**src/rtl/axis_write_mux.sv**
```systemverilog
// N-channel AXI write multiplexer: round-robin AW arbitration per burst, W routed in
// grant order through an order FIFO, B routed back by ID with sticky per-channel error flags.
module axis_write_mux #(
    parameter int CHANNELS       = 4,
    parameter int CH_WIDTH       = 2,
    parameter int ORDER_AWIDTH   = 3,
    parameter int AXI_ID_WIDTH   = 8,
    parameter int AXI_LEN_WIDTH  = 8,
    parameter int AXI_ADDR_WIDTH = 32,
    parameter int AXI_DATA_WIDTH = 256
) (
    input  logic                                 clk,
    input  logic                                 rst,
    input  logic [CHANNELS*AXI_ADDR_WIDTH-1:0]   s_awaddr,
    input  logic [CHANNELS*AXI_LEN_WIDTH-1:0]    s_awlen,
    input  logic [CHANNELS-1:0]                  s_awvalid,
    output logic [CHANNELS-1:0]                  s_awready,
    input  logic [CHANNELS*AXI_DATA_WIDTH-1:0]   s_wdata,
    input  logic [CHANNELS-1:0]                  s_wlast,
    input  logic [CHANNELS-1:0]                  s_wvalid,
    output logic [CHANNELS-1:0]                  s_wready,
    output logic [CHANNELS-1:0]                  s_bvalid,
    input  logic [CHANNELS-1:0]                  s_bready,
    output logic [CHANNELS-1:0]                  wr_err,
    input  logic [CHANNELS-1:0]                  wr_err_clr,
    output logic [AXI_ADDR_WIDTH-1:0]            axi_awaddr,
    output logic [AXI_LEN_WIDTH-1:0]             axi_awlen,
    output logic [AXI_ID_WIDTH-1:0]              axi_awid,
    output logic                                 axi_awvalid,
    input  logic                                 axi_awready,
    output logic [AXI_DATA_WIDTH-1:0]            axi_wdata,
    output logic [AXI_ID_WIDTH-1:0]              axi_wid,
    output logic                                 axi_wlast,
    output logic                                 axi_wvalid,
    input  logic                                 axi_wready,
    input  logic [AXI_ID_WIDTH-1:0]              axi_bid,
    input  logic [1:0]                           axi_bresp,
    input  logic                                 axi_bvalid,
    output logic                                 axi_bready
);

    localparam int DEPTH = 2**ORDER_AWIDTH;

    typedef enum logic {OUT_EMPTY, OUT_FULL} out_state_t;

    out_state_t                 r_state, w_state_next;
    logic [CH_WIDTH-1:0]        r_rr_ptr;
    logic [CH_WIDTH-1:0]        w_win;
    logic                       w_any;
    logic                       w_load;
    logic [AXI_ADDR_WIDTH-1:0]  r_awaddr;
    logic [AXI_LEN_WIDTH-1:0]   r_awlen;
    logic [AXI_ID_WIDTH-1:0]    r_awid;

    logic [ORDER_AWIDTH:0]      r_wr_ptr, r_rd_ptr;
    logic [CH_WIDTH-1:0]        r_fifo [DEPTH];
    logic                       w_full, w_empty, w_pop;
    logic [CH_WIDTH-1:0]        w_head;

    logic [CH_WIDTH-1:0]        w_bch;
    logic                       w_bid_ok;
    logic                       w_berr;
    logic [CHANNELS-1:0]        w_err_set;
    logic [CHANNELS-1:0]        r_wr_err;

    function automatic logic [CH_WIDTH-1:0] f_wrap(input logic [CH_WIDTH-1:0] base, input int off);
        int sum;
        sum = int'(base) + off;
        if (sum >= CHANNELS)
            sum = sum - CHANNELS;
        return CH_WIDTH'(sum);
    endfunction

    // Walk offsets from the far end so the closest requester to rr_ptr is written last.
    always_comb begin
        w_any = 1'b0;
        w_win = '0;
        for (int i = CHANNELS-1; i >= 0; i--) begin
            if (s_awvalid[f_wrap(r_rr_ptr, i)]) begin
                w_any = 1'b1;
                w_win = f_wrap(r_rr_ptr, i);
            end
        end
    end

    always_comb begin
        w_state_next = r_state;
        w_load       = 1'b0;
        s_awready    = '0;
        if (!rst && (r_state == OUT_EMPTY || axi_awready) && !w_full && w_any) begin
            w_load          = 1'b1;
            s_awready[w_win] = 1'b1;
            w_state_next    = OUT_FULL;
        end else if (r_state == OUT_FULL && axi_awready) begin
            w_state_next    = OUT_EMPTY;
        end
    end

    always_ff @(posedge clk or posedge rst) begin
        if (rst) begin
            r_state  <= OUT_EMPTY;
            r_rr_ptr <= '0;
            r_awaddr <= '0;
            r_awlen  <= '0;
            r_awid   <= '0;
        end else begin
            r_state <= w_state_next;
            if (w_load) begin
                r_rr_ptr <= (w_win == CH_WIDTH'(CHANNELS-1)) ? '0 : w_win + 1'b1;
                r_awaddr <= s_awaddr[w_win*AXI_ADDR_WIDTH +: AXI_ADDR_WIDTH];
                r_awlen  <= s_awlen[w_win*AXI_LEN_WIDTH +: AXI_LEN_WIDTH];
                r_awid   <= AXI_ID_WIDTH'(w_win);
            end
        end
    end

    assign axi_awvalid = (r_state == OUT_FULL);
    assign axi_awaddr  = r_awaddr;
    assign axi_awlen   = r_awlen;
    assign axi_awid    = r_awid;

    // Full is judged on the pre-pop occupancy, so a pop never frees a slot in its own cycle.
    assign w_empty = (r_wr_ptr == r_rd_ptr);
    assign w_full  = (r_wr_ptr[ORDER_AWIDTH] != r_rd_ptr[ORDER_AWIDTH]) &&
                     (r_wr_ptr[ORDER_AWIDTH-1:0] == r_rd_ptr[ORDER_AWIDTH-1:0]);

    always_ff @(posedge clk or posedge rst) begin
        if (rst) begin
            r_wr_ptr <= '0;
            r_rd_ptr <= '0;
        end else begin
            if (w_load)
                r_wr_ptr <= r_wr_ptr + 1'b1;
            if (w_pop)
                r_rd_ptr <= r_rd_ptr + 1'b1;
        end
    end

    always_ff @(posedge clk) begin
        if (w_load)
            r_fifo[r_wr_ptr[ORDER_AWIDTH-1:0]] <= w_win;
    end

    assign w_head     = r_fifo[r_rd_ptr[ORDER_AWIDTH-1:0]];
    assign axi_wvalid = !w_empty && s_wvalid[w_head];
    assign axi_wdata  = s_wdata[w_head*AXI_DATA_WIDTH +: AXI_DATA_WIDTH];
    assign axi_wlast  = s_wlast[w_head];
    assign axi_wid    = AXI_ID_WIDTH'(w_head);
    assign w_pop      = axi_wvalid && axi_wready && axi_wlast;

    // Unknown IDs are sunk so a stray response can never stall the B channel.
    assign w_bch      = axi_bid[CH_WIDTH-1:0];
    assign w_bid_ok   = (axi_bid < AXI_ID_WIDTH'(CHANNELS));
    assign axi_bready = !rst && (w_bid_ok ? s_bready[w_bch] : 1'b1);
    assign w_berr     = axi_bvalid && axi_bready && w_bid_ok && (axi_bresp != 2'b00);

    genvar gi;
    generate
        for (gi = 0; gi < CHANNELS; gi++) begin : g_ch
            assign s_wready[gi]  = axi_wready && !w_empty && (w_head == CH_WIDTH'(gi));
            assign s_bvalid[gi]  = !rst && axi_bvalid && w_bid_ok && (w_bch == CH_WIDTH'(gi));
            assign w_err_set[gi] = w_berr && (w_bch == CH_WIDTH'(gi));
        end
    endgenerate

    always_ff @(posedge clk or posedge rst) begin
        if (rst)
            r_wr_err <= '0;
        else
            r_wr_err <= (r_wr_err & ~wr_err_clr) | w_err_set;
    end

    assign wr_err = r_wr_err;

endmodule

```
**config.mk**
```make
export PLATFORM = asap7
export DESIGN_NAME = axis_write_mux
export DESIGN_NICKNAME = d
export VERILOG_FILES = /design/src/rtl/axis_write_mux.sv
export SDC_FILE = /design/constraint.sdc
export NUM_CORES = 1
export LEC_CHECK = 0
export ABC_AREA = 1
export BUFFER_PORTS_ARGS = -buffer_cell BUFx4_ASAP7_75t_R
export CORE_AREA = 1 1 51.6 51.8
export CORNER = BC
export CTS_BUF_LIST = BUFx16f_ASAP7_75t_R
export DETAILED_ROUTE_END_ITERATION = 16
export DIE_AREA = 0 0 52.6 52.8
export MAX_ROUTING_LAYER = M5
export SLEW_MARGIN = 15
export SYNTH_ARGS = -nofsm -noshare
export SYNTH_HDL_FRONTEND = slang
export SYNTH_SLANG_ARGS = --single-unit
```
**constraint.sdc**
```tcl
# times in ps, capacitances in fF
create_clock -name clk -period 240 [get_ports clk]
set_input_delay 12 -clock clk [delete_from_list [all_inputs] [get_ports clk]]
set_output_delay 12 -clock clk [all_outputs]
set_load 10 [all_outputs]
```
==> results.txt, run 1 <==
----------------------------------------------------
[Placement]
  Placed cell area ... 386 µm²
  Placer's final routability congestion estimate ... 0.883
  Post-DP HPWL ... 23.8 mm
  Number of port buffers ... 1538

[Logic synthesis]
  Yosys top cell by area ... AO22x1
  Leading cell types by count after synthesis ... AO22x1 (512), OR2x2 (271), NAND2x1 (151)
  Proportion of register bits with asynchronous set or reset after synthesis ... 78.1%
  Yosys synthesis warning count ... 1
  Mapped cell area ... 192 µm²
  Commonest register cell after synthesis ... DFFASRHQNx1
  Number of unique standard cell types used by synthesis ... 35
  Gate Count Post-Synth ... 1693
  Most area-consuming cells after synthesis ... AO22x1 (35%), OR2x2 (12%), DFFASRHQNx1 (11%)
  Synthesized area per cell ... 0.113 µm²
  Synth top area share ... 35.0%
  Sequential element share of the synthesized area ... 13.7%
  FF+latch count, synth ... 73
  Leading cell type by number of instances after synthesis ... AO22x1

[CTS]
  Clock transition at the registers of the reported paths ... 12 ps
  Inserted Clock Buffers ... 9
  TritonCTS clock tree ... built
  Level count of the clock H-tree ... 3
  Worst-skew pair later-pin latency ... 46 ps
  Max Buffers Root-to-Sink ... 2
  Number of sinks driven by the clock tree ... 73
  Buffer type at the clock tree root ... BUFx16f

[Timing]
  Top achievable clock speed ... 2690 MHz
  Worst Max-Slew Pin Slew ... 173 ps
  RSZ-0062 raised after global routing ... yes
  Endpoints failing hold ... 0
  Setup-violating endpoint count in the final report ... 335
  Max-slew violation count ... 0
  Clock Skew ... 9.38 ps
  Post-route worst setup slack ... -132 ps
  Final Cycle Share ... 155%
  Shortest period the worst path allows ... 372 ps
  Worst slew margin relative to its limit ... 45.9%

[Setup path]
  Internal reg-to-reg setup slack ... -37 ps
  Arrival time at the worst endpoint ... 360 ps
  Worst r2r path cells ... 14
  Launch point of the worst reg-to-reg path ... r_rr_ptr[0]$_DFFE_PP0P_
  Worst setup SP type ... register
  Data required time of the critical path ... 228 ps
  Critical Path Sink Type ... primary output
  Worst Setup Path Type ... register to primary output
  Reg2Reg Capture Point ... axi_awlen[1]$_DFFE_PP0P_
  CP max FO ... 15

[Hold path]
  Startpoint of the worst hold path ... wr_err_clr[3]
  Instance count along the most critical hold path ... 4
  Worst hold endpoint ... wr_err[3]$_DFF_PP0_
  Type of the most critical hold path ... input pin to register

[Floorplan]
  Die Outline Area ... 0.00278 mm²
  Number of primary I/O pins ... 1551
  Core Area ... 0.00255 mm²
  Number of core rows ... 187
  Starting Density ... 7.52%
  Height of the chip ... 52.8 µm
  Width of the chip ... 52.6 µm

[Layout]
  Total Nets Final ... 4810
  Area growth from synthesis to layout ... 123%
  Utilization after layout ... 16.8%
  Share of post-route cells with drive strength above 1 ... 67.4%
  Final non-filler cell area ... 428 µm²
  Number of antenna repair diodes ... 0

[Detailed routing]
  WL M3 ... 9.66 mm
  # DRC ... 0
  First-iteration detailed-routing DRC count ... 382
  Antenna Nets Post-Route ... 0
  M4 Routed Length ... 5.21 mm
  Pre-antenna DRT Iters ... 4
  Via Count ... 29600
  Detailed-routing wirelength on M2 ... 7.61 mm
  Post-DR vias/cell ... 7.13
  Average wire per cell in the routed design ... 6.25 µm
  Total length of routed wires ... 26.0 mm

[Flow run]
  Number of max-cap violations ... 0

[Run status]
  Violated checks ... setup timing
  Result of the run ... finished, violations left

[Global routing]
  Remaining global-route overflow ... 0
  All-Layer GR Usage ... 13.8%
  Wire length of the first global-routing pass ... 30.8 mm
  Number of global-route vias before repair ... 26200
  Pin count of the biggest net entering global routing ... 58

----------------------------------------------------
## worst max-delay path, cell delays in order (launching register included)
cell	delay, ps
DFFASRHQNx1	53
INVx2	20
AO21x1	17
NOR2x1	10
OAI21x1	13
AND2x4	20
BUFx6f	15
NOR2x2	16
BUFx12f	22
BUFx6f	20
BUFx12f	16
AO22x2	25
OR2x6	18
BUFx4	25
## state kept, by name, summed over array words and instances, names as in the netlist
signal and flops:
r_wr_ptr 4, axi_awaddr 32, axi_awvalid 1, axi_awlen 8
wr_err 4, r_rr_ptr 2, axi_awid 2, r_rd_ptr 4
r_fifo 16
## layer usage
layer / GRT usage [%] / up-vias / share of wire (%)
M6: - / 0 / 0
M7: - / - / 0
M2: 18.2 / 15300 / 29
M4: 10.1 / 1110 / 20
M1: - / 9785 / -
M5: 8.24 / 0 / 14
M3: 17.0 / 3421 / 37
## cells by family (layout without fill, tap and decap cells)
group	count (synthesis)	after routing	synth area share, %
XOR/XNOR	12	12	1.00
flip-flops	73	73	13.7
buffers and inverters	303	2139	9.78
other	2	69	0.0456
AO/OA/AOI/OAI	711	711	46.6
AND/OR/NAND/NOR	592	592	28.8
## layout make-up
class	instances	area (µm²)
Clock buffer	11	3.53
Fill cell	10100	2120
Tap cell	563	16.4
Timing Repair Buffer	1982	213
Sequential cell	73	26.3
Inverter	141	6.42
Clock inverter	5	0.787
Multi-Input combinational cell	1315	158
Tie cell	69	3.02
## cell usage in the layout, fill, tap and decap left out, drive strengths merged
cell type / instances
AOI221: 1
OAI22: 3
DFFASRHQN: 57
NAND3: 31
OR5: 1
TIELO: 12
INV: 145
XOR2: 7
AND3: 15
AO22: 512
NOR3: 5
AOI211: 1
NOR2: 102
OR2: 271
AOI21: 95
OA21: 14
NAND2: 157
TIEHI: 57
XNOR2: 5
AND2: 9
OR3: 1
BUF: 1993
AO21: 34
DFFHQN: 16
CKINVDC: 1
OAI21: 51
## what timing repair did
action                                 4_1_cts  5_1_grt
resized for setup                          301      164
hold buffers                               189        0
endpoints found under the hold margin       44        0
cloned                                      13       17
setup endpoints to repair                  330      336
setup buffers                               22       19
pin swaps                                   37       28
## stage by stage
step	cells	worst slack [ps]	hold slack, ps	TNS [ps]
2_1_floorplan	1760	-34.1	14.4	-8434
3_3_place_gp	3886	-94.1	32.8	-21346
3_5_place_dp	3886	-95.7	32.7	-21466
4_1_cts	4126	-144	0.0690	-36972
5_1_grt	4159	-147	1.48	-37610
6_report	4159	-132	4.34	-32698
## worst max path at each step
stage / from / to / cells past startpoint
after floorplan: r_rd_ptr[1]$_DFFE_PP0P_ / axi_wvalid / 10
after global placement: r_rd_ptr[0]$_DFFE_PP0P_ / axi_wdata[61] / 13
after detailed placement: r_rd_ptr[0]$_DFFE_PP0P_ / axi_wdata[172] / 14
after CTS: r_rd_ptr[1]$_DFFE_PP0P_ / axi_wdata[58] / 12
after global routing: r_rd_ptr[1]$_DFFE_PP0P_ / axi_wdata[58] / 13
final: r_rd_ptr[1]$_DFFE_PP0P_ / axi_wdata[58] / 13
Power of run 1 is not shown: default switching activity piles up to over one toggle a cycle in this logic, so the estimate is an artifact.
==> run 2: changes to the inputs <==
--- a/config.mk
+++ b/config.mk
@@ -17,3 +17,4 @@
 export SYNTH_ARGS = -nofsm -noshare
 export SYNTH_HDL_FRONTEND = slang
 export SYNTH_SLANG_ARGS = --single-unit
+export TNS_END_PERCENT = 1
==> run 2 against run 1 <==
  * The run still ends with setup timing unresolved
  * Highest routed layer unchanged
  * Sequential cell count unchanged
  * Worst hold slack better by 12 ps
  * Fmax rose by 2.2%
  * Clock-buffer cell count shrank 2
  * Wire length up 2.9%
  * Clock skew is 3.1 ps lower
  * Largest cell class unchanged
  * Register-to-register slack improved by 3 ps
  * Final area up 0.42%
  * Non-clock buffer count rose by 157
  * Die area did not move
  * Core utilization up 0.071 points
  * Sequential share of layout area hardly changed
==> results.txt, run 2 (synthesized netlist as in run 1, its figures left out) <==
----------------------------------------------------
[Timing]
  RSZ-0062 raised after global routing ... yes
  Worst slew margin relative to its limit ... 56.4%
  Setup-violating endpoint count in the final report ... 336
  Post-route worst setup slack ... -124 ps
  Clock Skew ... 6.29 ps
  Worst Max-Slew Pin Slew ... 139 ps
  Top achievable clock speed ... 2750 MHz
  Endpoints failing hold ... 0
  Max-slew violation count ... 0
  Shortest period the worst path allows ... 364 ps
  Final Cycle Share ... 152%

[Setup path]
  Worst r2r path cells ... 13
  Internal reg-to-reg setup slack ... -34 ps
  CP most frequent cell ... BUFx6f
  CP Buf/Inv Count ... 7
  Slowest stage cell on the critical path ... DFFASRHQNx1
  Reg2Reg Capture Point ... axi_awlen[1]$_DFFE_PP0P_
  Worst setup SP type ... register
  Worst Setup Path Type ... register to primary output
  Cell family with the largest share of critical-path delay ... buffers and inverters
  CP max FO ... 19
  Maximum single-stage delay on the critical path ... 45 ps
  Data required time of the critical path ... 228 ps
  Launch point of the worst reg-to-reg path ... r_rr_ptr[0]$_DFFE_PP0P_
  Arrival time at the worst endpoint ... 352 ps
  Critical Path Sink Type ... primary output
  Worst setup startpoint ... r_rd_ptr[0]$_DFFE_PP0P_
  Ordered cell list for the critical path ... BUFx6f -> BUFx3 -> NOR2x1 -> OAI21x1 -> INVx1 -> OAI21x1 -> NAND2x2 -> BUFx6f -> NOR2x2 -> BUFx6f -> BUFx6f -> AO22x1 -> OR2x2 -> BUFx4

[Hold path]
  Type of the most critical hold path ... input pin to register
  Instance count along the most critical hold path ... 6
  Worst hold endpoint ... axi_awaddr[19]$_DFFE_PP0P_
  Startpoint of the worst hold path ... s_awaddr[83]

[Layout]
  Multi-input logic area ... 150 µm²
  Highest-count cells in the layout ignoring fill and taps ... BUFx4 (1336), AO22x1 (404), BUFx2 (354)
  Total Nets Final ... 4968
  Area growth from synthesis to layout ... 124%
  Most common cell after layout, fill and taps aside ... BUFx4
  Largest register FFs ... 32
  Count of fill cells added during filler insertion ... 10000
  Number of antenna repair diodes ... 0
  Total area of sequential cells ... 26.3 µm²
  Final non-filler cell area ... 429 µm²
  Utilization after layout ... 16.8%
  Share of post-route cells with drive strength above 1 ... 69.7%

[Placement]
  Placer's final routability congestion estimate ... 0.931
  Placed cell area ... 376 µm²
  Worst slack at placement ... -80.0 ps
  Number of port buffers ... 1538
  Post-DP HPWL ... 24.4 mm

[Run status]
  Violated checks ... setup timing
  Result of the run ... finished, violations left

[Detailed routing]
  # DRC ... 0
  Average wire per cell in the routed design ... 6.20 µm
  Via Count ... 30500
  Post-DR vias/cell ... 7.07
  Total length of routed wires ... 26.7 mm
  Antenna Nets Post-Route ... 0
  First-iteration detailed-routing DRC count ... 322
  Pre-antenna DRT Iters ... 4

[Floorplan]
  Number of primary I/O pins ... 1551
  Die Outline Area ... 0.00278 mm²
  Width of the chip ... 52.6 µm
  Height of the chip ... 52.8 µm
  Starting Density ... 7.52%
  Number of core rows ... 187
  Core Area ... 0.00255 mm²

[CTS]
  Max Buffers Root-to-Sink ... 2
  Worst-skew pair later-pin latency ... 48 ps
  Level count of the clock H-tree ... 3
  Clock transition at the registers of the reported paths ... 10 ps
  TritonCTS clock tree ... built
  Inserted Clock Buffers ... 9
  Number of sinks driven by the clock tree ... 73
  Buffer type at the clock tree root ... BUFx16f

[Global routing]
  Remaining global-route overflow ... 0
  Wire length of the first global-routing pass ... 31.9 mm
  Pin count of the biggest net entering global routing ... 58
  Number of global-route vias before repair ... 27100
  All-Layer GR Usage ... 14.4%

[Flow run]
  Number of max-cap violations ... 0

----------------------------------------------------
-- run 2: cell type report --
type	count	share of cell area, %
Clock buffer	9	0.672
Timing Repair Buffer	2139	52.1
Clock inverter	7	0.129
Timing Repair inverter	1	0.0204
Tie cell	69	0.703
Multi-Input combinational cell	1315	34.9
Inverter	141	1.50
Sequential cell	73	6.12
Tap cell	563	3.82
-- run 2: worst max path at each step --
stage                                to  slack, ps  cells past startpoint
after floorplan              axi_wvalid        -34                     10
after detailed placement  axi_wdata[95]        -80                     13
after global routing      axi_wdata[40]       -137                     14
final                     axi_wdata[82]       -124                     14
after global placement    axi_wdata[95]        -78                     13
after CTS                 axi_wdata[23]       -135                     14
-- run 2: metrics by stage --
stage               std cells  TNS (ps)  hold WS [ps]
floorplan                1760     -9174          14.4
global placement         3894    -17510          32.3
detailed placement       3894    -17960          32.6
CTS                      4289    -34238        0.0263
global route             4317    -34812          10.1
finish                   4317    -30253          16.4
-- run 2: routing by layer --
| metal | wire [µm] | vias to the layer above | GRT usage (%) |
|---|---|---|---|
| M1 | - | 10100 | - |
| M2 | 7720 | 15900 | 18.5 |
| M3 | 9640 | 3400 | 17.2 |
| M4 | 4980 | 1149 | 9.92 |
| M5 | 4400 | 0 | 10.5 |
| M6 | 0 | 0 | - |
| M7 | 0 | - | - |
-- run 2: timing repair --
item | CTS | global route
resized for setup | 473 | 199
hold buffers | 353 | 0
endpoints found under the hold margin | 86 | 0
setup endpoints to repair | 337 | 337
setup buffers | 17 | 17
cloned | 9 | 11
pin swaps | 67 | 80
-- run 2: tightest hold or removal path: cells and delay by family --
kind	cells	cell delay, ps
buf+inv	2	28
compound gates	1	8
simple gates	3	25
Power of run 2 is left out for the same reason.
==> run 3: changes to the inputs <==
--- a/config.mk
+++ b/config.mk
@@ -7,12 +7,13 @@
 export LEC_CHECK = 0
 export ABC_AREA = 1
 export BUFFER_PORTS_ARGS = -buffer_cell BUFx4_ASAP7_75t_R
-export CORE_AREA = 1 1 51.6 51.8
+export CORE_AREA = 1.2 1.2 51.8 52
 export CORNER = BC
 export CTS_BUF_LIST = BUFx16f_ASAP7_75t_R
 export DETAILED_ROUTE_END_ITERATION = 16
-export DIE_AREA = 0 0 52.6 52.8
+export DIE_AREA = 0 0 53 53.2
 export MAX_ROUTING_LAYER = M5
+export SETUP_SLACK_MARGIN = 2.0
 export SLEW_MARGIN = 15
 export SYNTH_ARGS = -nofsm -noshare
 export SYNTH_HDL_FRONTEND = slang
==> run 3 against run 2 <==
  * The flow still finishes with violations (setup timing)
  * Final area fell by 1.1%
  * Global-route usage barely moved
  * Sequential cell count did not move
  * Critical path depth is 2 lower
  * Clock-buffer cell count up 1
  * Fmax shrank 4.2%
  * Sequential share of layout area increased by 0.069 points
  * Final cell count fell by 0.95%
  * Core utilization is 0.19 points lower
  * Die area grew 1.5%
==> results.txt, run 3 (synthesized netlist as in run 1, its figures left out) <==
----------------------------------------------------
[Run status]
  Result of the run ... finished, violations left
  Violated checks ... setup timing

[Setup path]
  Worst r2r path cells ... 13
  Critical Path Sink Type ... primary output
  Worst Setup Path Type ... register to primary output
  Worst setup startpoint ... r_rd_ptr[0]$_DFFE_PP0P_
  Internal reg-to-reg setup slack ... -59 ps
  Launch point of the worst reg-to-reg path ... r_rd_ptr[0]$_DFFE_PP0P_
  Reg2Reg Capture Point ... axi_awlen[5]$_DFFE_PP0P_
  Worst setup SP type ... register
  Arrival time at the worst endpoint ... 368 ps
  Data required time of the critical path ... 228 ps
  CP max FO ... 49

[Timing]
  Endpoints failing hold ... 0
  Final Cycle Share ... 158%
  Worst slew margin relative to its limit ... 55.5%
  RSZ-0062 raised after global routing ... yes
  Shortest period the worst path allows ... 380 ps
  Top achievable clock speed ... 2630 MHz
  Post-route worst setup slack ... -140 ps
  Clock Skew ... 7.13 ps
  Max-slew violation count ... 0
  Worst Max-Slew Pin Slew ... 143 ps
  Setup-violating endpoint count in the final report ... 337
  Setup tns final ... -34256 ps

[CTS]
  Max Buffers Root-to-Sink ... 2
  TritonCTS clock tree ... built
  Inserted Clock Buffers ... 9
  Worst-skew pair later-pin latency ... 51 ps
  Buffer type at the clock tree root ... BUFx16f
  Number of sinks driven by the clock tree ... 73
  Clock transition at the registers of the reported paths ... 11 ps
  Level count of the clock H-tree ... 3

[Global routing]
  Pin count of the biggest net entering global routing ... 58
  Number of global-route vias before repair ... 27000
  Remaining global-route overflow ... 0
  Wire length of the first global-routing pass ... 32.3 mm
  All-Layer GR Usage ... 14.4%

[Detailed routing]
  # DRC ... 0
  Detailed-routing wirelength on M2 ... 7.41 mm
  First-iteration detailed-routing DRC count ... 288
  Antenna Nets Post-Route ... 0
  Pre-antenna DRT Iters ... 4
  Post-DR vias/cell ... 7.09
  M4 Routed Length ... 5.56 mm
  Average wire per cell in the routed design ... 6.42 µm
  WL M3 ... 9.75 mm
  Via Count ... 30300
  Total length of routed wires ... 27.5 mm

[Layout]
  Largest register FFs ... 32
  Area growth from synthesis to layout ... 121%
  Number of antenna repair diodes ... 0
  Utilization after layout ... 16.6%
  Total Nets Final ... 4928
  Share of post-route cells with drive strength above 1 ... 69.3%
  Most common cell after layout, fill and taps aside ... BUFx4
  Highest-count cells in the layout ignoring fill and taps ... BUFx4 (1376), AO22x1 (394), BUFx2 (329)

[Floorplan]
  Die Outline Area ... 0.00282 mm²
  Core Area ... 0.00255 mm²
  Height of the chip ... 53.2 µm
  Starting Density ... 7.52%
  Width of the chip ... 53 µm
  Number of core rows ... 187
  Number of primary I/O pins ... 1551

[Hold path]
  Worst hold endpoint ... wr_err[1]$_DFF_PP0_
  Type of the most critical hold path ... input pin to register
  Startpoint of the worst hold path ... axi_bid[0]
  Instance count along the most critical hold path ... 4

[Placement]
  Post-DP HPWL ... 25.1 mm
  Number of port buffers ... 1538
  Placer's final routability congestion estimate ... 0.995
  Worst slack at placement ... -84.7 ps

[Flow run]
  Number of max-cap violations ... 0

----------------------------------------------------
-- run 3: area by class of cell --
class                   instances  area [µm²]
fillers                     10100        2130
tie cells                      69        3.02
clock buffers                  10        3.21
multi-input cells            1315         150
flip-flops and latches         73        26.3
clock inverters                 5       0.335
well taps                     563        16.4
inverters                     141        6.53
repair buffers               2100         219
-- run 3: worst max-delay path: stages (launching register included) --
cell	delay, ps
DFFASRHQNx1	55
BUFx3	24
NAND2x1	15
OAI22x1	12
OAI21x1	14
AND2x4	20
BUFx6f	16
NOR2x2	14
BUFx6f	17
BUFx12f	14
AO22x2	39
OR2x2	18
BUFx4	24
-- run 3: worst max-delay path by stage --
stage	endpoint	cells past startpoint	slack [ps]
after floorplan	axi_wvalid	10	-34
after global placement	axi_wdata[23]	13	-86
after detailed placement	axi_wdata[23]	13	-85
after CTS	axi_wdata[211]	13	-137
after global routing	axi_wdata[188]	12	-145
final	axi_wdata[188]	12	-140
-- run 3: metrics by stage --
stage | instances | hold slack (ps) | cell area [µm²]
2_1_floorplan | 1760 | 14.4 | 195
4_1_cts | 4251 | 0.0746 | 416
3_3_place_gp | 3883 | 32.4 | 376
3_5_place_dp | 3883 | 32.7 | 376
5_1_grt | 4276 | 7.68 | 425
6_report | 4276 | 8.45 | 425
-- run 3: repair_timing --
action / 4_1_cts / 5_1_grt
endpoints found under the hold margin: 46 / 0
gates cloned: 11 / 10
endpoints found under the setup margin: 337 / 337
pin swaps: 46 / 51
setup buffers: 13 / 15
gates resized for setup: 361 / 225
hold buffers: 329 / 0
-- run 3: layer usage --
layer	global-route usage, %	up-vias	part of all wire [%]
M1	-	10000	-
M2	17.3	15600	27
M3	17.0	3481	35
M4	10.8	1186	20
M5	11.4	0	17
M6	-	0	0
M7	-	-	0
Power of run 3 is left out for the same reason.
